### src/rtl/stream_pkg.sv
// Shared types for the two-requester stream arbiter.
// Payload layout and source encoding used by every stage.
package stream_pkg;

    localparam int DATA_WIDTH  = 16;
    localparam int DATA2_WIDTH = 13;

    typedef struct packed {
        logic [DATA_WIDTH-1:0]         data;
        logic signed [DATA2_WIDTH-1:0] data2;
    } stream_payload_t;

    typedef enum logic {
        SRC_IN1,
        SRC_IN2
    } stream_src_e;

endpackage

### src/rtl/stream_rr_arbiter_if.sv
// Valid/ready stream carrying one {data, data2} payload.
// master drives payload and valid; slave drives ready.
interface stream_rr_arbiter_if;
    import stream_pkg::*;

    logic [DATA_WIDTH-1:0]         data;
    logic signed [DATA2_WIDTH-1:0] data2;
    logic                          valid;
    logic                          ready;

    modport master (
        output data,
        output data2,
        output valid,
        input  ready
    );

    modport slave (
        input  data,
        input  data2,
        input  valid,
        output ready
    );

endinterface

### src/rtl/stream_out_reg.sv
// One-entry valid/ready output register holding payload and source.
// Accepts a new beat whenever empty or being drained this cycle.
module stream_out_reg
    import stream_pkg::*;
(
    input  logic                  clk,
    input  logic                  rst_n,
    input  logic                  push,
    input  stream_payload_t       payload,
    input  stream_src_e           src,
    output logic                  load,
    output stream_src_e           out_src,
    stream_rr_arbiter_if.master   out
);

    stream_payload_t q;
    logic            vld;

    assign load      = !vld | out.ready;
    assign out.valid = vld;
    assign out.data  = q.data;
    assign out.data2 = q.data2;

    always_ff @(posedge clk or negedge rst_n) begin
        if (!rst_n) begin
            vld     <= 1'b0;
            q       <= '0;
            out_src <= SRC_IN1;
        end else if (load) begin
            vld <= push;
            if (push) begin
                q       <= payload;
                out_src <= src;
            end
        end
    end

endmodule

### src/rtl/stream_rr_arbiter.sv
// Round-robin merge of two streams with a per-owner burst limit.
// Grant state lives here; the output beat is held in stream_out_reg.
module stream_rr_arbiter
    import stream_pkg::*;
#(
    parameter int MAX_BURST = 4
) (
    input  logic                clk,
    input  logic                rst_n,
    stream_rr_arbiter_if.slave  in1,
    stream_rr_arbiter_if.slave  in2,
    stream_rr_arbiter_if.master out,
    output logic                out_src
);

    localparam int CW = $clog2(MAX_BURST + 1);

    stream_src_e     last_grant, last_grant_n;
    logic [CW-1:0]   burst_cnt, burst_cnt_n;
    stream_src_e     winner, src_q;
    stream_payload_t payload;
    logic            grant;
    logic            load;
    logic            push;

    always_ff @(posedge clk or negedge rst_n) begin
        if (!rst_n) begin
            last_grant <= SRC_IN1;
            burst_cnt  <= '0;
        end else begin
            last_grant <= last_grant_n;
            burst_cnt  <= burst_cnt_n;
        end
    end

    always_comb begin
        grant        = 1'b0;
        winner       = SRC_IN1;
        payload      = '0;
        last_grant_n = last_grant;
        burst_cnt_n  = burst_cnt;

        unique case (1'b1)
            in1.valid && in2.valid: begin
                grant = 1'b1;
                // owner keeps the port until its burst budget is spent
                if (burst_cnt < CW'(MAX_BURST))
                    winner = last_grant;
                else
                    winner = (last_grant == SRC_IN1) ? SRC_IN2 : SRC_IN1;
            end
            in1.valid && !in2.valid: begin
                grant  = 1'b1;
                winner = SRC_IN1;
            end
            !in1.valid && in2.valid: begin
                grant  = 1'b1;
                winner = SRC_IN2;
            end
            default: ;
        endcase

        if (winner == SRC_IN2) begin
            payload.data  = in2.data;
            payload.data2 = in2.data2;
        end else begin
            payload.data  = in1.data;
            payload.data2 = in1.data2;
        end

        in1.ready = rst_n & load & grant & (winner == SRC_IN1);
        in2.ready = rst_n & load & grant & (winner == SRC_IN2);
        push      = in1.ready | in2.ready;

        if (push) begin
            last_grant_n = winner;
            if (winner != last_grant)
                burst_cnt_n = CW'(1);
            else if (burst_cnt != CW'(MAX_BURST))
                burst_cnt_n = burst_cnt + 1'b1;
        end
    end

    stream_out_reg u_out (
        .clk     (clk),
        .rst_n   (rst_n),
        .push    (push),
        .payload (payload),
        .src     (winner),
        .load    (load),
        .out_src (src_q),
        .out     (out)
    );

    assign out_src = src_q;

endmodule

### src/flat_wrapper.sv
// flat-port wrapper written by rule: the top's interface ports become plain ports
module stream_rr_arbiter_flat import stream_pkg::*;
#(
    parameter int MAX_BURST = 4
)
  (clk, rst_n, out_src, in1_data, in1_data2, in1_valid, in1_ready, in2_data, in2_data2, in2_valid, in2_ready, out_data, out_data2, out_valid, out_ready);
  stream_rr_arbiter_if in1_i ();
  stream_rr_arbiter_if in2_i ();
  stream_rr_arbiter_if out_i ();
  input  logic clk;
  input  logic rst_n;
  output logic out_src;
  input wire logic [$bits(in1_i.data)-1:0] in1_data;
  input wire logic [$bits(in1_i.data2)-1:0] in1_data2;
  input wire logic [$bits(in1_i.valid)-1:0] in1_valid;
  output wire logic [$bits(in1_i.ready)-1:0] in1_ready;
  input wire logic [$bits(in2_i.data)-1:0] in2_data;
  input wire logic [$bits(in2_i.data2)-1:0] in2_data2;
  input wire logic [$bits(in2_i.valid)-1:0] in2_valid;
  output wire logic [$bits(in2_i.ready)-1:0] in2_ready;
  output wire logic [$bits(out_i.data)-1:0] out_data;
  output wire logic [$bits(out_i.data2)-1:0] out_data2;
  output wire logic [$bits(out_i.valid)-1:0] out_valid;
  input wire logic [$bits(out_i.ready)-1:0] out_ready;
  assign in1_i.data = in1_data;
  assign in1_i.data2 = in1_data2;
  assign in1_i.valid = in1_valid;
  assign in1_ready = in1_i.ready;
  assign in2_i.data = in2_data;
  assign in2_i.data2 = in2_data2;
  assign in2_i.valid = in2_valid;
  assign in2_ready = in2_i.ready;
  assign out_data = out_i.data;
  assign out_data2 = out_i.data2;
  assign out_valid = out_i.valid;
  assign out_i.ready = out_ready;
  stream_rr_arbiter #(.MAX_BURST(MAX_BURST)) u_core (.clk(clk), .rst_n(rst_n), .in1(in1_i), .in2(in2_i), .out(out_i), .out_src(out_src));
endmodule
### config.mk
export PLATFORM = ihp-sg13g2
export DESIGN_NAME = stream_rr_arbiter_flat
export DESIGN_NICKNAME = d
export VERILOG_FILES = /design/src/rtl/stream_pkg.sv /design/src/rtl/stream_rr_arbiter_if.sv /design/src/rtl/stream_out_reg.sv /design/src/rtl/stream_rr_arbiter.sv /design/src/flat_wrapper.sv
export SDC_FILE = /design/constraint.sdc
export NUM_CORES = 1
export LEC_CHECK = 0
export BUFFER_PORTS_ARGS = -buffer_cell sg13g2_buf_2
export CORE_ASPECT_RATIO = 1.1
export CORE_MARGIN = 20
export CORE_UTILIZATION = 47
export CTS_BUF_LIST = sg13g2_buf_16
export CTS_CLUSTER_DIAMETER = 100
export DETAILED_ROUTE_END_ITERATION = 8
export GPL_ROUTABILITY_DRIVEN = 0
export PLACE_DENSITY_LB_ADDON = 0.1
export SYNTH_ARGS = -nofsm -noshare
export SYNTH_HDL_FRONTEND = slang
export SYNTH_SLANG_ARGS = --single-unit
export TNS_END_PERCENT = 50
### constraint.sdc
create_clock -name clk -period 1.2 [get_ports clk]
set_clock_uncertainty 0.15 [all_clocks]
set_input_delay 0.18 -clock clk [delete_from_list [all_inputs] [get_ports clk]]
set_output_delay 0.18 -clock clk [all_outputs]
set_load 0.02 [all_outputs]
==> run metrics, run 1 <==
average vias per placed instance=5.183; fillers=292; logic gate share of total power=0.262; Clock power frac=0.309; final hold vios=0; worst skew pair latency=0.16 ns; ANT nets after route=0; Synth Area per Inst=23.70 um^2; startpoint class of the critical path=flop; post-synth cell types=21; fin util=0.7295; post-route cell area=4717 um^2; WL/cell=28.29 um; Tmin final=1.226 ns; Synth Register Bits=34; core box area=6467 um^2; P_leak=0.1527 uW; sequential power share=0.429; initial antenna violation count=0; Die Ht=126.2 um; post-place setup slack=0.003404 ns; max_cap viols=0; pwr dens=1031 nW/um^2; final worst setup slack=-0.02571 ns; min-delay worst type=in2reg; placed instance count=244; initial DRC count=75; origin of the critical flop-to-flop path=u_core.burst_cnt[2]; worst setup path start=u_core.burst_cnt[2]; die area=14940 um^2; Crit Path Class=reg2out; RSZ-0062 raised after global routing=true; TritonRoute pass-1 iters=4; commonest cells after routing, fill and taps aside=buf_2 (99), mux2_1 (57), dfrbpq_1 (33); Synth warnings=1; Die W=118.4 um; Hold Crit Start=in2_valid; failing checks=setup timing; Worst EP required=0.87 ns; number of global-route vias before repair=1531; Root Buffer=buf_16; IO Pins=96; fraction of layout cells with a size suffix above 1=0.4515; vias=1389; Rel. slew slack=0.9076; Post-Layout Cell Count=268; most common cell after layout, fill and taps aside=buf_2; post-synthesis sequential area ratio=0.5246; status=complete, but fails checks; Worst-Margin Slew=0.2317 ns; CTS sink cnt=34; syn nets=197; Worst VDD drop=9.566 mV; fin crit share=1.021; max-fanout violation count=0; Layout area overhead=48.57%; Internal=3772 uW; CTS buffer count=9; Reg clk slew, reported paths=0.02 ns; # DRC=0; Arr. time, crit path=0.90 ns; row count=22; cell count after synthesis=134; largest net degree at the start of global routing=9; dpl hpwl=6147 um; CTS tree=built; GRT overflow=0; Setup Viol. Count Final=3; Syn Std Cell Area=3175 um^2; H-Tree Depth=3; GRT Util Overall=0.06959; Sw Share=0.2242; Net Sw Power=1090 uW; Slew Limit Fails=0; Antenna Cells=0; DP Area=4150 um^2; Highest Clock Rate=815.9 MHz; nets=327; tapcells inserted=0; final wirelength=7582 um; CTS max path bufs=2; reg2reg setup slack=-0.01 ns; first-pass GRT wire length=11030 um; element type at the critical path end=output pin; final hold slack=0.1045 ns; worst-path fanout max=4; # port buffers=95; initial core utilization=0.4910
[worst max-delay path, stage by stage, from the launching register on]
cell,delay (ns)
dfrbpq_2,0.18
xnor2_1,0.11
a21oi_2,0.15
buf_8,0.11
and2_1,0.10
buf_8,0.08
[what timing repair did]
| item | CTS | global route |
|---|---|---|
| endpoints found under the hold margin | 0 | 0 |
| gates resized for setup | 5 | 3 |
| setup endpoints to repair | 2 | 24 |
| setup buffers | 3 | 6 |
| pin swaps | 1 | 2 |
| hold buffers | 0 | 0 |
[metal layers]
metal,vias up,global-route usage,part of all wire,routed length [um]
Metal5,-,0,0,0
Metal1,776,-,-,-
Metal2,605,0.2023,0.63,4754
Metal4,0,0,0.0069,52
Metal3,8,0.09132,0.37,2774
[cells in the mapped netlist]
cell,n,share of area
a21o_1,1,0.0040
a21oi_1,4,0.011
a21oi_2,1,0.0046
a22oi_1,2,0.0068
and2_1,3,0.0086
buf_1,1,0.0023
buf_4,1,0.0046
buf_8,5,0.037
dfrbpq_1,34,0.52
inv_1,3,0.0051
mux2_1,57,0.33
mux2_2,1,0.0063
nand2_1,4,0.0091
nand2b_1,4,0.011
nand3_1,1,0.0029
nand3b_1,1,0.0040
nor2_1,3,0.0069
nor2b_1,3,0.0086
o21ai_1,3,0.0086
or2_1,1,0.0029
xnor2_1,1,0.0046
[kinds of logic after synthesis]
kind of cell	after synthesis	share of synthesized area
AOI/OAI and AO/OA	11	0.03541
xor gates and xnor gates	1	0.004572
buffers and inverters	10	0.04914
DFF	34	0.5246
muxes	58	0.3320
and+or+nand+nor	20	0.05429
[final cells by class]
type	count	area [um^2]	share of cell area
Sequential cell	34	1667	0.3535
Multi-Input combinational cell	90	1357	0.2877
Clock buffer	9	408.2	0.08654
Clock inverter	6	32.66	0.006923
Inverter	3	16.33	0.003462
Timing Repair Buffer	126	1236	0.2619
[power groups by stage]
stage / registers [uW] / clock network, uW / logic, uW
2_1_floorplan: 2250 / 0 / 575
3_3_place_gp: 2090 / 0 / 1170
3_5_place_dp: 2090 / 0 / 1200
4_1_cts: 2090 / 1520 / 1260
5_1_grt: 2120 / 1560 / 1360
6_report: 2090 / 1500 / 1270
[registers in the layout (all words and copies together), names as in the netlist]
| register | count |
|---|---|
| u_core.u_out.out.data2 | 13 |
| u_core.u_out.out_src | 1 |
| u_core.burst_cnt | 3 |
| u_core.u_out.out.valid | 1 |
| u_core.u_out.out.data | 16 |
[final timing paths]
kind | endpoint | cells after the start
max | in2_ready | 5
min | u_core.u_out.out_src | 3
max reg2reg | u_core.u_out.out.data[7] | 6
min reg2reg | u_core.u_out.out.data2[5] | 1
max in group asynchronous | u_core.u_out.out.data2[0] | 4
min in group asynchronous | u_core.u_out.out.data[4] | 2
[stage by stage]
step                setup TNS [ns]  total power (uW)
floorplan                        0              2827
global placement                 0              3253
detailed placement               0              3296
CTS                      -0.006856              4872
global route                -1.271              5034
finish                    -0.03755              4862
(Power assumes the default switching activity.)
==> run 2: changes to the inputs <==
--- a/config.mk
+++ b/config.mk
@@ -6,7 +6,6 @@
 export NUM_CORES = 1
 export LEC_CHECK = 0
 export BUFFER_PORTS_ARGS = -buffer_cell sg13g2_buf_2
-export CORE_ASPECT_RATIO = 1.1
 export CORE_MARGIN = 20
 export CORE_UTILIZATION = 47
 export CTS_BUF_LIST = sg13g2_buf_16
==> run metrics, run 2 (synthesis gave the netlist of run 1 again) <==
final hold vios=0 (unchanged); Largest register FFs=16 (unchanged); H-Tree Depth=3 (unchanged); CTS tree=built; core box area=6477 um^2 (+0.17%); Tmin final=1.199 ns (-0.02720 ns); max-fanout violation count=0 (unchanged); # DRC=0 (unchanged); Crit Path Class=reg2out; Highest Clock Rate=834.4 MHz (+2.3%); worst setup path start=u_core.burst_cnt[2]; CTS buffer count=9 (unchanged); row count=21 (-4.5%); nets=325 (-0.61%); sequential power share=0.430 (about the same); fraction of layout cells with a size suffix above 1=0.4436 (-0.007884); pwr dens=1027 nW/um^2 (-0.37%); dpl hpwl=5900 um (-4.0%); Slew Limit Fails=0 (unchanged); startpoint class of the critical path=flop; family of cells with the greatest summed delay on the critical path=buffers and inverters; worst path bufs/invs=2 (unchanged); GRT Util Overall=0.06538 (-0.004212); Arr. time, crit path=0.87 ns (-0.03 ns); worst skew pair latency=0.15 ns (about the same); worst-path fanout max=7 (+3); Setup Viol. Count Final=0 (-3); Net Sw Power=1070 uW (-1.8%); crit path cell chain=xnor2_1 -> a21oi_2 -> buf_8 -> and2_1 -> buf_8; Reg clk slew, reported paths=0.02 ns (about the same); Antenna Cells=0 (unchanged); highest-delay cell along the critical path=dfrbpq_2; IO Pins=96 (unchanged); P_leak=0.1583 uW (+3.7%); final worst setup slack=0.001494 ns (+0.02720 ns); average vias per placed instance=5.203 (+0.39%); most common cell after layout, fill and taps aside=buf_2; # port buffers=95 (unchanged); max_cap viols=0 (unchanged); first-pass GRT wire length=10460 um (-5.2%); vias=1384 (-0.36%); status=finished, final reports clean; Die Ht=122.2 um (-3.2%); element type at the critical path end=output pin; total power draw=4848 uW (-0.29%); initial core utilization=0.4902 (-0.0008252); CTS sink cnt=34 (unchanged); GRT overflow=0 (unchanged); Hold Crit Start=in2_valid; Worst-Margin Slew=0.2247 ns (-0.007045 ns); initial DRC count=36 (-52%); min-delay worst type=in2reg; tapcells inserted=0 (unchanged); initial antenna violation count=0 (unchanged); CTS max path bufs=2 (unchanged); Internal=3778 uW (+0.15%); Rel. slew slack=0.9104 (+0.002810); TritonRoute pass-1 iters=4 (unchanged); most used cell, CP=buf_8; post-place setup slack=0.006089 ns (+0.002685 ns); Root Buffer=buf_16; origin of the critical flop-to-flop path=u_core.burst_cnt[2]; commonest cells after routing, fill and taps aside=buf_2 (95), mux2_1 (57), dfrbpq_1 (33); RSZ-0062 raised after global routing=true; final hold slack=0.1001 ns (-0.004408 ns); largest net degree at the start of global routing=9 (unchanged); die area=14930 um^2 (about the same); Clock power frac=0.310 (about the same); number of global-route vias before repair=1547 (+1.0%); WL/cell=27.21 um (-3.8%); Hold-fix buffers, CTS=0 (unchanged); Layout area overhead=48.69% (about the same); post-route cell area=4721 um^2 (about the same); ANT nets after route=0 (unchanged); Worst EP required=0.87 ns (about the same); fin crit share=0.9988 (-0.02267); Max stage delay on crit path=0.18 ns (about the same); fin util=0.7289 (about the same); Die W=122.2 um (+3.2%); DP Area=4193 um^2 (+1.0%); Worst VDD drop=9.086 mV (-5.0%); logic gate share of total power=0.260 (-0.002); final wirelength=7238 um (-4.5%); Sw Share=0.2207 (-0.003419)
[run 2: final timing paths]
check                      slack, ns                          to  cells after the start
hold / removal                  0.10        u_core.u_out.out_src                      3
setup / recovery               0.001                   in2_ready                      5
hold reg to reg                 0.16    u_core.u_out.out.data[1]                      1
min in group asynchronous       0.19    u_core.u_out.out.data[5]                      2
setup reg to reg                0.04  u_core.u_out.out.data2[11]                      6
max in group asynchronous       0.31   u_core.u_out.out.data[15]                      3
[run 2: metrics by stage]
| step | TNS (ns) | instances |
|---|---|---|
| detailed placement | 0 | 245 |
| finish | 0 | 266 |
| CTS | -0.01152 | 263 |
| global placement | 0 | 245 |
| floorplan | 0 | 134 |
| global route | -0.2161 | 266 |
[run 2: metal layers]
| metal | wire length [um] | global-route usage | share of wire |
|---|---|---|---|
| Metal2 | 4209 | 0.1746 | 0.58 |
| Metal3 | 2982 | 0.09653 | 0.41 |
| Metal4 | 45 | 0 | 0.0062 |
| Metal5 | 0 | 0 | 0 |
[run 2: timing repair]
action	in CTS	in global routing
endpoints found under the hold margin	0	0
pin swaps	1	0
endpoints found under the setup margin	4	22
setup buffers	3	4
gates resized for setup	1	4
[run 2: power by group through the flow]
stage | Combinational (uW) | Clock, uW | Sequential, uW
global placement | 1190 | 0 | 2090
floorplan | 575 | 0 | 2250
global route | 1350 | 1570 | 2110
detailed placement | 1220 | 0 | 2090
finish | 1260 | 1500 | 2090
CTS | 1240 | 1520 | 2090
[run 2: worst register-to-register path: stages (launching register included)]
cell and delay (ns):
dfrbpq_2 0.18, xnor2_1 0.11, a21oi_2 0.12, buf_8 0.11, buf_1 0.09, mux2_1 0.17
mux2_1 0.11
[run 2: cell type report]
cell class,count,area (um^2)
flip-flops and latches,34,1667
clock inverters,6,32.66
fillers,271,1756
multi-input cells,90,1357
clock buffers,9,408.2
repair buffers,124,1239
inverters,3,16.33
==> run 3: changes to the inputs <==
--- a/config.mk
+++ b/config.mk
@@ -6,13 +6,13 @@
 export NUM_CORES = 1
 export LEC_CHECK = 0
 export BUFFER_PORTS_ARGS = -buffer_cell sg13g2_buf_2
-export CORE_MARGIN = 20
+export CORE_MARGIN = 30
 export CORE_UTILIZATION = 47
 export CTS_BUF_LIST = sg13g2_buf_16
 export CTS_CLUSTER_DIAMETER = 100
 export DETAILED_ROUTE_END_ITERATION = 8
 export GPL_ROUTABILITY_DRIVEN = 0
-export PLACE_DENSITY_LB_ADDON = 0.1
+export PLACE_DENSITY = 0.8
 export SYNTH_ARGS = -nofsm -noshare
 export SYNTH_HDL_FRONTEND = slang
 export SYNTH_SLANG_ARGS = --single-unit
==> run metrics, run 3 (synthesis gave the netlist of run 1 again) <==
Worst-Margin Slew=0.2250 ns (+0.0002925 ns); Tmin final=1.210 ns (+0.01172 ns); Reg clk slew, reported paths=0.02 ns (about the same); first-pass GRT wire length=11510 um (+10%); most common cell after layout, fill and taps aside=buf_2; Largest register FFs=16 (unchanged); reg2reg path depth=6 (unchanged); worst skew pair latency=0.16 ns (about the same); min-delay worst type=in2reg; Antenna Cells=0 (unchanged); CTS sink cnt=34 (unchanged); origin of the critical flop-to-flop path=u_core.u_out.out_src; reg2reg setup slack=0.04 ns (about the same); final hold vios=0 (unchanged); Die W=142.2 um (+16%); most used cell, CP=buf_8; GRT Util Overall=0.05433 (-0.01105); # port buffers=95 (unchanged); row count=21 (unchanged); fin crit share=1.009 (+0.009770); Highest Clock Rate=826.3 MHz (-0.97%); family of cells with the greatest summed delay on the critical path=buffers and inverters; Layout area overhead=48.86%; P_leak=0.1590 uW (+0.46%); worst path bufs/invs=2 (unchanged); GRT overflow=0 (unchanged); Worst EP required=0.87 ns (about the same); # DRC=0 (unchanged); Rel. slew slack=0.9103 (about the same); ANT nets after route=0 (unchanged); IO Pins=96 (unchanged); Hold Path Sink=u_core.u_out.out_src; nets=324 (-0.31%); initial DRC count=62 (+72%); TritonRoute pass-1 iters=4 (unchanged); Setup Viol. Count Final=1 (+1); status=complete, but fails checks; WL/cell=30.43 um (+12%); vias=1385 (+0.072%); CTS buffer count=9 (unchanged); fraction of layout cells with a size suffix above 1=0.4604 (+0.01677); die area=20220 um^2 (+35%); worst-path fanout max=7 (unchanged); Arr. time, crit path=0.88 ns (about the same); Slew Limit Fails=0 (unchanged); hold depth=3 (unchanged); pwr dens=1025 nW/um^2 (-0.18%); dpl hpwl=6832 um (+16%); Max stage delay on crit path=0.18 ns (about the same); initial core utilization=0.4902 (unchanged); Root Buffer=buf_16; tapcells inserted=0 (unchanged); average vias per placed instance=5.226 (+0.45%); largest net degree at the start of global routing=9 (unchanged); CTS tree=built; number of global-route vias before repair=1549 (+0.13%); element type at the critical path end=output pin; Worst VDD drop=9.664 mV (+6.4%); max-fanout violation count=0 (unchanged); CTS max path bufs=2 (unchanged); total power draw=4845 uW (about the same); initial antenna violation count=0 (unchanged); max_cap viols=0 (unchanged); H-Tree Depth=3 (unchanged); highest-delay cell along the critical path=dfrbpq_2; final hold slack=0.1179 ns (+0.01781 ns); core box area=6477 um^2 (unchanged); Die Ht=142.2 um (+16%); commonest cells after routing, fill and taps aside=buf_2 (97), mux2_1 (57), dfrbpq_1 (32); Crit Path Class=reg2out; RR Endpoint=u_core.u_out.out.data2[5]; RSZ-0062 raised after global routing=true; final worst setup slack=-0.01023 ns (-0.01172 ns); failing checks=setup timing; startpoint class of the critical path=flop; final wirelength=8065 um (+11%); Hold Crit Start=in2_valid; crit path cell chain=xnor2_1 -> a21oi_2 -> buf_8 -> and2_1 -> buf_8
run 3: changes by cell type in the layout (fill, tap and decap cells not counted):
cell / change
buf_1: -4
buf_2: +2
buf_4: +1
dfrbpq_1: -1
dfrbpq_2: +1
run 3: area by class of cell:
type	instances	area, um^2
Inverter	3	16.33
Timing Repair Buffer	123	1243
Fill cell	267	1751
Clock inverter	6	32.66
Clock buffer	9	408.2
Multi-Input combinational cell	90	1357
Sequential cell	34	1669
run 3: worst max path at each step:
stage	from	to	depth (start not counted)
final	u_core.u_out.out_src	in2_ready	5
after floorplan	u_core.u_out.out_src	u_core.u_out.out.data2[0]	5
after global routing	u_core.u_out.out_src	in2_ready	5
after detailed placement	u_core.u_out.out_src	u_core.u_out.out.data2[4]	6
after global placement	u_core.u_out.out_src	u_core.u_out.out.data2[4]	6
after CTS	u_core.u_out.out_src	in2_ready	5
run 3: worst register-to-register path, stage delays in order, from the launching register on:
cell and delay [ns]:
dfrbpq_2 0.18, xnor2_1 0.11, a21oi_2 0.13, buf_8 0.11, buf_8 0.08, mux2_1 0.16, mux2_1 0.12
run 3: repair_timing:
item | 4_1_cts | 5_1_grt
resized for setup | 1 | 6
hold buffers | 0 | 0
pin swaps | 2 | 3
setup buffers | 1 | 4
setup endpoints to repair | 2 | 16
run 3: stage by stage:
| stage | cells | cell area [um^2] | setup TNS (ns) | worst slack [ns] | utilization |
|---|---|---|---|---|---|
| after floorplan | 134 | 3175 | 0 | 0.02010 | - |
| after global placement | 245 | 4168 | 0 | 0.03702 | 0.6434 |
| after detailed placement | 245 | 4168 | 0 | 0.02705 | 0.6434 |
| after CTS | 261 | 4623 | 0 | 0.001083 | 0.7137 |
| after global routing | 265 | 4727 | -0.1064 | -0.05726 | 0.7297 |
| final | 265 | 4727 | -0.01023 | -0.01023 | 0.7297 |
run 3: per-layer routing:
| metal | up-vias | GRT usage | wire length [um] |
|---|---|---|---|
| Metal1 | 762 | - | - |
| Metal5 | - | 0 | 0 |
| Metal2 | 611 | 0.1355 | 4453 |
| Metal4 | 0 | 0 | 43 |
| Metal3 | 12 | 0.08713 | 3568 |
run 3: report_power, final:
group          total (uW)  internal, uW  switching [uW]
sequential           2090          1970             116
clock                1480          1100             382
combinational        1270           713             562
total                4850          3780            1060
